**src/rtl/alu_pkg.sv**
```systemverilog
`default_nettype none
// ============================================================================
//  Module      : alu_pkg
//  Description : Shared opcode/state types and helpers for the sequential ALU
//  Revision    : 1.0 - initial release
// ============================================================================
package alu_pkg;

    // Opcode encodings seen on the op port
    typedef enum logic [3:0] {
        OP_NOT = 4'h0,
        OP_AND = 4'h1,
        OP_OR  = 4'h2,
        OP_XOR = 4'h3,
        OP_ADD = 4'h4,
        OP_ADC = 4'h5,
        OP_SUB = 4'h6,
        OP_SBC = 4'h7,
        OP_INC = 4'h8,
        OP_DEC = 4'h9,
        OP_SHL = 4'hA,
        OP_SHR = 4'hB,
        OP_ROL = 4'hC,
        OP_ROR = 4'hD,
        OP_CMP = 4'hE,
        OP_NOP = 4'hF
    } op_e;

    // Sequencer states
    typedef enum logic [1:0] {
        ST_IDLE = 2'd0,
        ST_EXEC = 2'd1,
        ST_DONE = 2'd2
    } state_e;

    // Shifts and rotates are the only ops that iterate
    function automatic logic is_shift(input op_e op);
        return (op == OP_SHL) || (op == OP_SHR) || (op == OP_ROL) || (op == OP_ROR);
    endfunction

endpackage
`default_nettype wire

```
**src/rtl/alu_core.sv**
```systemverilog
`default_nettype none
// ============================================================================
//  Module      : alu_core
//  Description : Combinational ALU datapath: logic, add/sub, compare and a
//                single-bit shift/rotate step, with full/half-word masking
//  Revision    : 1.0 - initial release
// ============================================================================
module alu_core
    import alu_pkg::*;
#(
    parameter int WORD_W = 20
) (
    input  op_e               i_op,
    input  logic              i_mode,
    input  logic [WORD_W-1:0] i_a,
    input  logic [WORD_W-1:0] i_b,
    input  logic              i_cin,
    input  logic              i_shamt_zero,
    output logic [WORD_W-1:0] o_res,
    output logic              o_zero,
    output logic              o_sign,
    output logic              o_carry,
    output logic              o_carry_we,
    output logic              o_flags_we
);

    localparam int HALF_W = WORD_W / 2;

    logic [WORD_W-1:0] w_mask;
    logic [WORD_W-1:0] w_top;
    logic [WORD_W-1:0] w_aa;
    logic [WORD_W-1:0] w_bb;
    logic [WORD_W-1:0] w_ob;
    logic [WORD_W-1:0] w_shl;
    logic [WORD_W-1:0] w_shr;
    logic [WORD_W:0]   w_arith;
    logic              w_ci;
    logic              w_sub;
    logic              w_msb;
    logic              w_acarry;

    // Active-width mask; w_top marks bit AW-1 so sign/msb work in both modes
    assign w_mask = i_mode ? {WORD_W{1'b1}} : {{(WORD_W-HALF_W){1'b0}}, {HALF_W{1'b1}}};
    assign w_top  = w_mask & ~(w_mask >> 1);
    assign w_aa   = i_a & w_mask;
    assign w_bb   = i_b & w_mask;
    assign w_msb  = |(w_aa & w_top);
    assign w_shl  = (w_aa << 1) & w_mask;
    assign w_shr  = w_aa >> 1;

    // One shared adder/subtractor; carry/borrow is taken from bit AW
    always_comb begin
        w_sub    = (i_op == OP_SUB) || (i_op == OP_SBC) || (i_op == OP_DEC) || (i_op == OP_CMP);
        w_ci     = ((i_op == OP_ADC) || (i_op == OP_SBC)) ? i_cin : 1'b0;
        w_ob     = ((i_op == OP_INC) || (i_op == OP_DEC)) ? WORD_W'(1) : w_bb;
        if (w_sub) begin
            w_arith = {1'b0, w_aa} - {1'b0, w_ob} - {{WORD_W{1'b0}}, w_ci};
        end else begin
            w_arith = {1'b0, w_aa} + {1'b0, w_ob} + {{WORD_W{1'b0}}, w_ci};
        end
        w_acarry = i_mode ? w_arith[WORD_W] : w_arith[HALF_W];
    end

    // Result and flag-update selection per opcode
    always_comb begin
        o_res      = w_aa;
        o_carry    = 1'b0;
        o_carry_we = 1'b0;
        o_flags_we = 1'b1;
        case (i_op)
            OP_NOT: o_res = ~w_aa & w_mask;
            OP_AND: o_res = w_aa & w_bb;
            OP_OR:  o_res = w_aa | w_bb;
            OP_XOR: o_res = w_aa ^ w_bb;
            OP_ADD, OP_ADC, OP_SUB, OP_SBC, OP_INC, OP_DEC: begin
                o_res      = w_arith[WORD_W-1:0] & w_mask;
                o_carry    = w_acarry;
                o_carry_we = 1'b1;
            end
            OP_SHL: if (!i_shamt_zero) begin
                o_res      = w_shl;
                o_carry    = w_msb;
                o_carry_we = 1'b1;
            end
            OP_SHR: if (!i_shamt_zero) begin
                o_res      = w_shr;
                o_carry    = w_aa[0];
                o_carry_we = 1'b1;
            end
            OP_ROL: if (!i_shamt_zero) begin
                o_res      = w_shl | {{(WORD_W-1){1'b0}}, w_msb};
                o_carry    = w_msb;
                o_carry_we = 1'b1;
            end
            OP_ROR: if (!i_shamt_zero) begin
                o_res      = w_shr | (w_aa[0] ? w_top : {WORD_W{1'b0}});
                o_carry    = w_aa[0];
                o_carry_we = 1'b1;
            end
            OP_CMP: o_res = w_aa;
            OP_NOP: o_flags_we = 1'b0;
            default: o_flags_we = 1'b0;
        endcase
        // CMP reports equality and unsigned a<b instead of result properties
        o_zero = (i_op == OP_CMP) ? (w_aa == w_bb) : (o_res == {WORD_W{1'b0}});
        o_sign = (i_op == OP_CMP) ? w_acarry : |(o_res & w_top);
    end

endmodule
`default_nettype wire

```
**src/rtl/seq_alu.sv**
```systemverilog
`default_nettype none
// ============================================================================
//  Module      : seq_alu
//  Description : Multi-cycle ALU with valid/ready handshake, iterative
//                shifts/rotates and persistent zero/sign/carry flags
//  Revision    : 1.0 - initial release
// ============================================================================
module seq_alu
    import alu_pkg::*;
#(
    parameter int WORD_W = 20
) (
    input  logic              clk,
    input  logic              rst,
    input  logic              in_valid,
    output logic              in_ready,
    input  logic [3:0]        op,
    input  logic              mode,
    input  logic [WORD_W-1:0] a,
    input  logic [WORD_W-1:0] b,
    output logic              out_valid,
    input  logic              out_ready,
    output logic [WORD_W-1:0] result,
    output logic              flag_zero,
    output logic              flag_sign,
    output logic              flag_carry,
    output logic              busy
);

    localparam int SHAMT_W = $clog2(WORD_W);

    if ((WORD_W % 2 != 0) || (WORD_W < 4)) begin : g_bad_width
        $error("seq_alu: WORD_W must be even and at least 4");
    end

    state_e             r_state;
    state_e             w_state_next;
    op_e                r_op;
    logic               r_mode;
    logic [WORD_W-1:0]  r_work;
    logic [WORD_W-1:0]  r_b;
    logic [SHAMT_W-1:0] r_cnt;
    logic [WORD_W-1:0]  r_result;
    logic               r_zero;
    logic               r_sign;
    logic               r_carry;

    logic [SHAMT_W-1:0] w_count;
    logic               w_accept;
    logic               w_go_exec;
    logic               w_last_step;
    logic               w_commit;

    op_e                w_c_op;
    logic               w_c_mode;
    logic [WORD_W-1:0]  w_c_a;
    logic [WORD_W-1:0]  w_c_b;
    logic               w_c_shz;
    logic [WORD_W-1:0]  w_res;
    logic               w_zero;
    logic               w_sign;
    logic               w_carry;
    logic               w_carry_we;
    logic               w_flags_we;

    assign w_count     = b[SHAMT_W-1:0];
    assign w_accept    = (r_state == ST_IDLE) && in_valid;
    assign w_go_exec   = is_shift(op_e'(op)) && (w_count != '0);
    assign w_last_step = (r_state == ST_EXEC) && (r_cnt == SHAMT_W'(1));
    assign w_commit    = (w_accept && !w_go_exec) || w_last_step;

    // Core sees live inputs while idle, the latched operation while iterating
    always_comb begin
        w_c_op   = op_e'(op);
        w_c_mode = mode;
        w_c_a    = a;
        w_c_b    = b;
        w_c_shz  = (w_count == '0);
        if (r_state != ST_IDLE) begin
            w_c_op   = r_op;
            w_c_mode = r_mode;
            w_c_a    = r_work;
            w_c_b    = r_b;
            w_c_shz  = 1'b0;
        end
    end

    alu_core #(
        .WORD_W (WORD_W)
    ) u_core (
        .i_op         (w_c_op),
        .i_mode       (w_c_mode),
        .i_a          (w_c_a),
        .i_b          (w_c_b),
        .i_cin        (r_carry),
        .i_shamt_zero (w_c_shz),
        .o_res        (w_res),
        .o_zero       (w_zero),
        .o_sign       (w_sign),
        .o_carry      (w_carry),
        .o_carry_we   (w_carry_we),
        .o_flags_we   (w_flags_we)
    );

    // State register
    always_ff @(posedge clk or posedge rst) begin
        if (rst) begin
            r_state <= ST_IDLE;
        end else begin
            r_state <= w_state_next;
        end
    end

    // Next-state logic
    always_comb begin
        w_state_next = r_state;
        case (r_state)
            ST_IDLE: if (in_valid) w_state_next = w_go_exec ? ST_EXEC : ST_DONE;
            ST_EXEC: if (r_cnt == SHAMT_W'(1)) w_state_next = ST_DONE;
            ST_DONE: if (out_ready) w_state_next = ST_IDLE;
            default: w_state_next = ST_IDLE;
        endcase
    end

    // Latch the operation at acceptance and step the working value in EXEC
    always_ff @(posedge clk or posedge rst) begin
        if (rst) begin
            r_op   <= OP_NOP;
            r_mode <= 1'b0;
            r_work <= '0;
            r_b    <= '0;
            r_cnt  <= '0;
        end else if (w_accept) begin
            r_op   <= op_e'(op);
            r_mode <= mode;
            r_work <= a;
            r_b    <= b;
            r_cnt  <= w_count;
        end else if (r_state == ST_EXEC) begin
            r_work <= w_res;
            r_cnt  <= r_cnt - SHAMT_W'(1);
        end
    end

    // Result and flags are written together, only when an operation completes
    always_ff @(posedge clk or posedge rst) begin
        if (rst) begin
            r_result <= '0;
            r_zero   <= 1'b0;
            r_sign   <= 1'b0;
            r_carry  <= 1'b0;
        end else if (w_commit) begin
            r_result <= w_res;
            if (w_flags_we) begin
                r_zero <= w_zero;
                r_sign <= w_sign;
            end
            if (w_carry_we) begin
                r_carry <= w_carry;
            end
        end
    end

    assign in_ready   = (r_state == ST_IDLE);
    assign busy       = (r_state != ST_IDLE);
    assign out_valid  = (r_state == ST_DONE);
    assign result     = r_result;
    assign flag_zero  = r_zero;
    assign flag_sign  = r_sign;
    assign flag_carry = r_carry;

endmodule
`default_nettype wire

```
**config.mk**
```make
export PLATFORM = ihp-sg13g2
export DESIGN_NAME = seq_alu
export DESIGN_NICKNAME = d
export VERILOG_FILES = /design/src/rtl/alu_pkg.sv /design/src/rtl/alu_core.sv /design/src/rtl/seq_alu.sv
export SDC_FILE = /design/constraint.sdc
export NUM_CORES = 1
export LEC_CHECK = 0
export ABC_AREA = 1
export BUFFER_PORTS_ARGS = -buffer_cell sg13g2_buf_2
export CAP_MARGIN = 20
export CORE_ASPECT_RATIO = 1.1
export CORE_MARGIN = 35
export CORE_UTILIZATION = 45
export CTS_CLUSTER_DIAMETER = 50
export DETAILED_ROUTE_END_ITERATION = 7
export GPL_ROUTABILITY_DRIVEN = 0
export PLACE_DENSITY = 0.65
export SLEW_MARGIN = 10
export SYNTH_ARGS = -nofsm -noshare
export SYNTH_HDL_FRONTEND = slang
export SYNTH_SLANG_ARGS = --single-unit
```
**constraint.sdc**
```tcl
create_clock -name clk -period 3.39 [get_ports clk]
set_input_delay 0.1695 -clock clk [delete_from_list [all_inputs] [get_ports clk]]
set_output_delay 0.1695 -clock clk [all_outputs]
set_load 0.02 [all_outputs]
```
==> results of run 1 <==
-- kinds of logic (layout without fill, tap and decap cells) --
| kind of cell | Yosys count | after routing | share of synthesized area [%] |
|---|---|---|---|
| mux | 12 | 12 | 1.57 |
| compound gates | 300 | 300 | 21.3 |
| buf+inv | 212 | 390 | 10.4 |
| simple gates | 666 | 666 | 39.1 |
| xor+xnor | 10 | 10 | 1.05 |
| flops | 75 | 75 | 26.5 |
-- synthesized netlist by cell type --
cell      count
a21o_1        5
a21oi_1     124
a21oi_2      12
a221oi_1     17
a22oi_1      31
and2_1        7
and3_1        1
and4_1        1
buf_1        31
buf_2         5
buf_4         8
buf_8         6
dfrbpq_1     75
inv_1       149
inv_2        13
mux2_1       12
nand2_1     194
nand2_2      32
nand2b_1     25
nand2b_2      3
nand3_1      82
nand3b_1      7
nand4_1       9
nor2_1      238
nor2_2        8
nor2b_1      39
nor2b_2       1
nor3_1       13
nor3_2        1
nor4_1        5
o21ai_1     111
xnor2_1       8
xor2_1        2
-- timing repair --
| action | 4_1_cts | 5_1_grt |
|---|---|---|
| setup buffers | 0 | 12 |
| setup endpoints to repair | 0 | 9 |
| hold buffers | 1 | 0 |
| hold endpoints to repair | 1 | 0 |
| resized for setup | 0 | 40 |
-- how the worst max path moves through the flow --
| stage | cells past startpoint | end | slack (ns) |
|---|---|---|---|
| 2_1_floorplan | 33 | flag_zero | 0.73 |
| 3_3_place_gp | 35 | flag_sign | 0.16 |
| 3_5_place_dp | 34 | flag_zero | 0.11 |
| 4_1_cts | 35 | flag_sign | 0.08 |
| 5_1_grt | 37 | flag_sign | -0.01 |
| 6_report | 36 | r_work[19] | 0.25 |
-- metal layers --
| metal | GRT usage, % | wire length, um | vias up |
|---|---|---|---|
| Metal5 | 0 | 42 | - |
| Metal4 | 0.113 | 1690 | 5 |
| Metal3 | 14.2 | 17600 | 281 |
| Metal2 | 17.3 | 17100 | 4012 |
| Metal1 | - | - | 4587 |
-- worst max-delay path: cells and delay by family (launching register included) --
family	cells	cell delay, ns
buffers and inverters	6	0.51
AO/OA/AOI/OAI	3	0.34
flip-flops	1	0.21
AND/OR/NAND/NOR	27	1.94
-- cell type report --
class                   instances  area [um^2]  share of cell area, %
clock buffers                  17          749                   4.70
clock inverters                 5         27.2                  0.171
inverters                     162          913                   5.72
multi-input cells             988         8810                   55.2
flip-flops and latches         75         3680                   23.0
repair buffers                206         1780                   11.2
-- per-stage QoR --
stage | cells | TNS [ns] | hold slack (ns) | setup slack [ns] | instance area (um^2)
floorplan | 1275 | 0 | 0.242 | 0.730 | 13800
global placement | 1418 | 0 | 0.290 | 0.158 | 14900
detailed placement | 1418 | 0 | 0.293 | 0.108 | 14900
CTS | 1441 | 0 | 0.00783 | 0.0775 | 15700
global route | 1453 | -0.0101 | 0.00782 | -0.00981 | 16000
finish | 1453 | 0 | 0.0349 | 0.251 | 16000
-- state kept, by name (all words and copies together), names as in the netlist --
name / cells
flag_carry: 1
flag_sign: 1
flag_zero: 1
r_b: 20
r_cnt: 5
r_mode: 1
r_op: 4
r_state: 2
r_work: 20
result: 20
-- cell usage in the layout, fill, tap and decap left out, types with 17 or more instances in the layout --
cell,count
buf_2,89
a22oi_1,31
nor2_1,230
a21oi_1,119
a221oi_1,17
a21oi_2,17
buf_1,106
nand2_2,34
nand2_1,192
o21ai_1,111
nand2b_1,25
inv_1,154
nand3_1,82
dfrbpq_1,73
nor2b_1,37
==> qor.txt, run 1 <==
Status -> finished, violations left
Failing checks -> max-fanout violations
FF-to-FF Start -> r_state[0]
Total gr overflow -> 0
DRT Wirelength -> 36400 um
R2R depth -> 36
# diodes -> 0
Hold Startpoint -> op[3]
Clk sinks -> 75
Worst-skew pair later-pin latency -> 0.30 ns
# Taps -> 0
Critical path data required time -> 3.55 ns
Die Span Y -> 254 um
Slew Viols, Final -> 0
Fin. Hold Viols -> 0
FF+latch count, synth -> 75
Avg Cell Area, Syn -> 10.9 um^2
Worst Hold Path EP -> r_op[3]
Top fanout value on the critical path -> 6
Yosys warning total -> 1
Post-synthesis sequential area ratio -> 26.5%
Worst path most repeated cell -> nand2_2
Synth cell types -> 33
Largest net degree at the start of global routing -> 17
Via density -> 6.11
Net Count, Synth -> 1324
Layout Skew -> 0.00699 ns
Clock transition at path regs -> 0.03 ns
Post-layout util -> 53.8%
Tmin final -> 3.14 ns
Max-fanout violation count -> 1
Final setup viols -> 0
Slew of the pin with the lowest slew margin -> 0.417 ns
Synthesized area -> 13800 um^2
H-tree lvl count -> 4
Hold depth -> 2
Critical Path Start Type -> flop
Rows -> 47
TritonCTS clock tree -> built
Crit-path slowest cell -> dfrbpq_2
Critical path class -> flop to flop
Slew headroom -> 83.4%
DPL Wire Length -> 30300 um
Wire per inst -> 25.1 um
TritonCTS Buffers -> 17
Filler cells -> 1823
R2r endpoint -> r_work[19]
1st-pass router iterations -> 5
Post-route ant nets -> 0
Initial antenna violation count -> 0
CP Data Arrival Time -> 3.30 ns
Starting Density -> 46.6%
Vias in the first global route -> 8698
First-pass GRT wire length -> 55200 um
Ranking of synthesized cells by area -> dfrbpq_1 27%, nor2_1 12%, nand2_1 10%
Largest area contributor in the netlist -> dfrbpq_1
Final worst path period share -> 92.6%
HP Class -> input pin to flop
Remaining DRCs -> 0
Final Net Count -> 1499
Crit path largest cell delay -> 0.21 ns
Max Freq -> 0.319 GHz
Synth top area share -> 26.5%
GRT Total Usage -> 7.83%
Reg2Reg Setup Slack -> 0.25 ns
Vias -> 8885
Crit path from -> r_state[0]
Die Area -> 60200 um^2
Area grow syn2layout -> 15.3%
CTS Buffer Depth -> 2
Gate Count Post-Synth -> 1275
I/O pins -> 75
Clock root buffer -> buf_8
Port buffer count -> 74
# Max-Cap Violations -> 0
DRT iter0 DRCs -> 476
Die X -> 237 um
Crit end category -> flop
Placeable Area -> 29700 um^2
Share of cells above drive strength 1 -> 14.1%
Power of run 1 is left out: the tool's default activity adds up to more than one toggle a clock period on the data nets, which glitch-free logic cannot reach.
==> run 2, diff against run 1 <==
--- a/config.mk
+++ b/config.mk
@@ -14,7 +14,7 @@
 export CTS_CLUSTER_DIAMETER = 50
 export DETAILED_ROUTE_END_ITERATION = 7
 export GPL_ROUTABILITY_DRIVEN = 0
-export PLACE_DENSITY = 0.65
+export PLACE_DENSITY_LB_ADDON = 0.1
 export SLEW_MARGIN = 10
 export SYNTH_ARGS = -nofsm -noshare
 export SYNTH_HDL_FRONTEND = slang
==> qor.txt, run 2 (synthesized netlist as in run 1, its figures left out) <==
Initial antenna violation count -> 0 (unchanged)
Hold buffer count at cts -> 0 (-1)
Commonest non-fill, non-tap cell in the layout -> nor2_1
Share of cells above drive strength 1 -> 15.9% (+1.8 points)
TritonCTS clock tree -> built
Fin. Hold Viols -> 0 (unchanged)
Placeable Area -> 29700 um^2 (unchanged)
Total gr overflow -> 0 (unchanged)
# Max-Cap Violations -> 0 (unchanged)
Starting Density -> 46.6% (unchanged)
Vias in the first global route -> 8841 (+1.6%)
Crit end category -> flop
Remaining DRCs -> 0 (unchanged)
CTS Buffer Depth -> 2 (unchanged)
Clk sinks -> 75 (unchanged)
Layout Skew -> 0.0102 ns (+0.00316 ns)
Slew of the pin with the lowest slew margin -> 0.402 ns (-0.0153 ns)
# Taps -> 0 (unchanged)
HP Class -> input pin to flop
Top fanout value on the critical path -> 5 (-1)
R2R depth -> 36 (unchanged)
H-tree lvl count -> 4 (unchanged)
Slew Viols, Final -> 0 (unchanged)
Final Net Count -> 1530 (+2.1%)
I/O pins -> 75 (unchanged)
DRT iter0 DRCs -> 574 (+21%)
Pre-CTS setup slack -> 0.0507 ns (-0.0569 ns)
Vias -> 8928 (+0.48%)
Critical path class -> flop to flop
Die X -> 237 um (unchanged)
Clock root buffer -> buf_8
Max Freq -> 0.313 GHz (-1.8%)
Hold Startpoint -> op[0]
# diodes -> 0 (unchanged)
Die Area -> 60200 um^2 (unchanged)
Max-fanout violation count -> 1 (unchanged)
Bufs and invs on worst path -> 6 (unchanged)
Largest net degree at the start of global routing -> 17 (unchanged)
Filler cells -> 1878 (+3.0%)
Critical Path Start Type -> flop
Via density -> 6.02 (-1.6%)
Port buffer count -> 74 (unchanged)
Post-route ant nets -> 0 (unchanged)
Hold depth -> 2 (unchanged)
Failing checks -> max-fanout violations
Final worst path period share -> 94.3% (+1.7 points)
Wire per inst -> 25.2 um (+0.61%)
Final cell count without fillers -> 1484 (+2.1%)
Worst path most repeated cell -> nand2_2
Delay-heaviest family, CP -> simple AND/OR/NAND/NOR gates
DRT Wirelength -> 37400 um (+2.8%)
R2r endpoint -> result[19]
Worst Hold Path EP -> r_op[0]
Status -> finished, violations left
Setup ws final -> 0.193 ns (-0.0578 ns)
Crit path largest cell delay -> 0.20 ns (about the same)
Area grow syn2layout -> 17.6%
Routed wire length on Metal4 -> 1370 um (-19%)
Placed Cells -> 1409 (-0.63%)
1st-pass router iterations -> 4 (-1)
Reg2Reg Setup Slack -> 0.19 ns (-0.06 ns)
Commonest non-fill, non-tap cells in the layout -> 224 x nor2_1, 180 x nand2_1, 152 x inv_1
FF-to-FF Start -> r_state[1]
TritonCTS Buffers -> 17 (unchanged)
RSZ-0062 raised after global routing -> yes
Metal3 WL post-DR -> 18100 um (+2.8%)
Worst-skew pair later-pin latency -> 0.30 ns (about the same)
Critical path data required time -> 3.56 ns (about the same)
CP Data Arrival Time -> 3.37 ns (+0.07 ns)
DPL Wire Length -> 31000 um (+2.3%)
Clock transition at path regs -> 0.03 ns (about the same)
Final setup viols -> 0 (unchanged)
Crit-path slowest cell -> dfrbpq_2
Die Span Y -> 254 um (unchanged)
Rows -> 47 (unchanged)
First-pass GRT wire length -> 56300 um (+2.1%)
Slew headroom -> 84.0% (+0.61 points)
WL Metal2 -> 17800 um (+4.5%)
GRT Total Usage -> 8.03% (+0.19 points)
Tmin final -> 3.20 ns (+0.0578 ns)
==> run 2: changes by cell type in the layout (fill, tap and decap cells not counted), moves of 3 or more <==
| cell | previous run | this run |
|---|---|---|
| nor2_1 | 230 | 224 |
| nor3_2 | 1 | 4 |
| nand2_1 | 192 | 180 |
| buf_1 | 106 | 140 |
| a21oi_1 | 119 | 112 |
| nand2_2 | 34 | 46 |
| nor2_2 | 16 | 22 |
| a21oi_2 | 17 | 24 |
| inv_2 | 11 | 14 |
| nor3_1 | 13 | 10 |
==> run 2: layer usage <==
metal | vias up | GRT usage, % | share of wire, %
Metal1 | 4653 | - | -
Metal2 | 4065 | 17.6 | 48
Metal3 | 199 | 14.6 | 48
Metal4 | 11 | 0.120 | 3.7
Metal5 | - | 0 | 0.28
==> run 2: stage by stage <==
stage	setup TNS [ns]	area [um^2]	util [%]	hold slack, ns
3_5_place_dp	0	14800	49.9	0.292
5_1_grt	-0.617	16300	54.8	0.00980
6_report	0	16300	54.8	0.0257
2_1_floorplan	0	13800	-	0.242
4_1_cts	0	15600	52.5	0.00498
3_3_place_gp	0	14800	49.9	0.291
==> run 2: how the worst max path moves through the flow <==
| stage | cells past startpoint | to | from | slack (ns) |
|---|---|---|---|---|
| floorplan | 33 | flag_zero | r_state[0] | 0.73 |
| global placement | 29 | flag_sign | r_state[0] | 0.07 |
| detailed placement | 33 | flag_zero | r_state[0] | 0.05 |
| CTS | 33 | flag_zero | r_state[0] | 0.02 |
| global route | 36 | flag_zero | r_state[1] | -0.12 |
| finish | 36 | result[19] | r_state[1] | 0.19 |
==> run 2: repair_timing <==
| item | in CTS | in global routing |
|---|---|---|
| setup buffers | 0 | 54 |
| gates resized for setup | 0 | 72 |
| endpoints found under the setup margin | 0 | 15 |
==> run 2: cell type report <==
type | count | area, um^2 | area share, %
flip-flops and latches | 75 | 3680 | 22.6
repair buffers | 237 | 1960 | 12.0
clock buffers | 17 | 749 | 4.60
multi-input cells | 988 | 8940 | 54.9
inverters | 162 | 920 | 5.65
clock inverters | 5 | 27.2 | 0.167
Power of run 2 is left out for the same reason.
==> run 3, diff against run 2 <==
--- a/config.mk
+++ b/config.mk
@@ -10,7 +10,7 @@
 export CAP_MARGIN = 20
 export CORE_ASPECT_RATIO = 1.1
 export CORE_MARGIN = 35
-export CORE_UTILIZATION = 45
+export CORE_UTILIZATION = 55
 export CTS_CLUSTER_DIAMETER = 50
 export DETAILED_ROUTE_END_ITERATION = 7
 export GPL_ROUTABILITY_DRIVEN = 0
==> qor.txt, run 3 (synthesized netlist as in run 1, its figures left out) <==
Status -> finished, violations left
Max Freq -> 0.319 GHz (+1.9%)
CP Data Arrival Time -> 3.31 ns (-0.06 ns)
Share of cells above drive strength 1 -> 13.7% (-2.2 points)
Hold buffer count at cts -> 0 (unchanged)
Crit path depth -> 36 (unchanged)
Wire per inst -> 25.3 um (+0.13%)
1st-pass router iterations -> 4 (unchanged)
# Taps -> 0 (unchanged)
TritonCTS Buffers -> 17 (unchanged)
Largest net degree at the start of global routing -> 17 (unchanged)
Critical path class -> flop to flop
Total gr overflow -> 0 (unchanged)
Worst path most repeated cell -> nand2_2
Commonest non-fill, non-tap cell in the layout -> nor2_1
DRT Wirelength -> 36200 um (-3.3%)
H-tree lvl count -> 4 (unchanged)
Rows -> 43 (-8.5%)
Layout Skew -> 0.00780 ns (-0.00235 ns)
Remaining DRCs -> 0 (unchanged)
CTS Buffer Depth -> 2 (unchanged)
Critical Path Start Type -> flop
Slew Viols, Final -> 0 (unchanged)
Reg2Reg Setup Slack -> 0.25 ns (+0.06 ns)
I/O pins -> 75 (unchanged)
Initial antenna violation count -> 0 (unchanged)
Pre-CTS setup slack -> 0.0000746 ns (-0.0506 ns)
Metal3 WL post-DR -> 17300 um (-4.4%)
Worst-skew pair later-pin latency -> 0.29 ns (about the same)
# Max-Cap Violations -> 0 (unchanged)
Bufs and invs on worst path -> 3 (-3)
HP Class -> input pin to flop
Post-route ant nets -> 0 (unchanged)
Via density -> 6.18 (+2.7%)
Top fanout value on the critical path -> 6 (+1)
# diodes -> 0 (unchanged)
Clk sinks -> 75 (unchanged)
Failing checks -> max-fanout violations
Clock root buffer -> buf_8
Port buffer count -> 74 (unchanged)
TNS Setup -> 0 ns (unchanged)
Placeable Area -> 24600 um^2 (-17%)
TritonCTS clock tree -> built
Slew headroom -> 85.8% (+1.8 points)
Max-fanout violation count -> 1 (unchanged)
Clock transition at path regs -> 0.03 ns (about the same)
GRT Total Usage -> 9.01% (+0.98 points)
Vias in the first global route -> 8716 (-1.4%)
Hold depth -> 2 (unchanged)
Crit-path slowest cell -> dfrbpq_2
Delay-heaviest family, CP -> simple AND/OR/NAND/NOR gates
Final setup viols -> 0 (unchanged)
DPL Wire Length -> 29600 um (-4.4%)
Critical path data required time -> 3.56 ns (about the same)
Die Area -> 52300 um^2 (-13%)
Final worst path period share -> 92.5% (-1.8 points)
R2R depth -> 36 (unchanged)
WL Metal2 -> 16800 um (-6.0%)
Vias -> 8856 (-0.81%)
Starting Density -> 56.3% (+9.7 points)
Fin. Hold Viols -> 0 (unchanged)
Final Net Count -> 1479 (-3.3%)
Crit path largest cell delay -> 0.20 ns (about the same)
Routed wire length on Metal4 -> 2080 um (+51%)
Tmin final -> 3.14 ns (-0.0607 ns)
Commonest non-fill, non-tap cells in the layout -> 235 x nor2_1, 191 x nand2_1, 153 x inv_1
DRT iter0 DRCs -> 477 (-17%)
Area grow syn2layout -> 14.0%
Setup ws final -> 0.254 ns (+0.0607 ns)
Die Span Y -> 236 um (-6.9%)
Slew of the pin with the lowest slew margin -> 0.356 ns (-0.0459 ns)
Die X -> 221 um (-6.7%)
Crit end category -> flop
First-pass GRT wire length -> 55200 um (-2.0%)
==> run 3: metrics by stage <==
stage	cell area, um^2	util (%)	cells	hold slack (ns)
after floorplan	13800	-	1275	0.242
after global placement	14700	59.8	1393	0.291
after detailed placement	14700	59.8	1393	0.294
after CTS	15500	63.0	1415	0.0193
after global routing	15800	64.2	1433	0.0188
final	15800	64.2	1433	0.0328
==> run 3: layout make-up <==
class                           instances  area [um^2]
Multi-Input combinational cell        988         8810
Fill cell                            1401         8800
Sequential cell                        75         3680
Timing Repair Buffer                  186         1600
Inverter                              162          911
Clock buffer                           17          749
Clock inverter                          5         27.2
==> run 3: path summary, 6_finish.rpt <==
check | start | end
setup / recovery | r_state[1] | flag_sign
hold / removal | op[0] | r_op[0]
setup reg to reg | r_state[1] | flag_sign
hold reg to reg | result[7] | result[7]
max in group asynchronous | rst | result[9]
min in group asynchronous | rst | r_work[18]
==> run 3: what timing repair did <==
item | in CTS | in global routing
endpoints found under the setup margin | 2 | 11
setup buffers | 0 | 18
gates resized for setup | 1 | 36
pin swaps | 0 | 11
==> run 3: metal layers <==
metal,track usage (%),share of wire [%]
Metal5,0,0.055
Metal4,0.292,5.7
Metal3,15.7,48
Metal2,20.5,46
Power of run 3 is left out for the same reason.
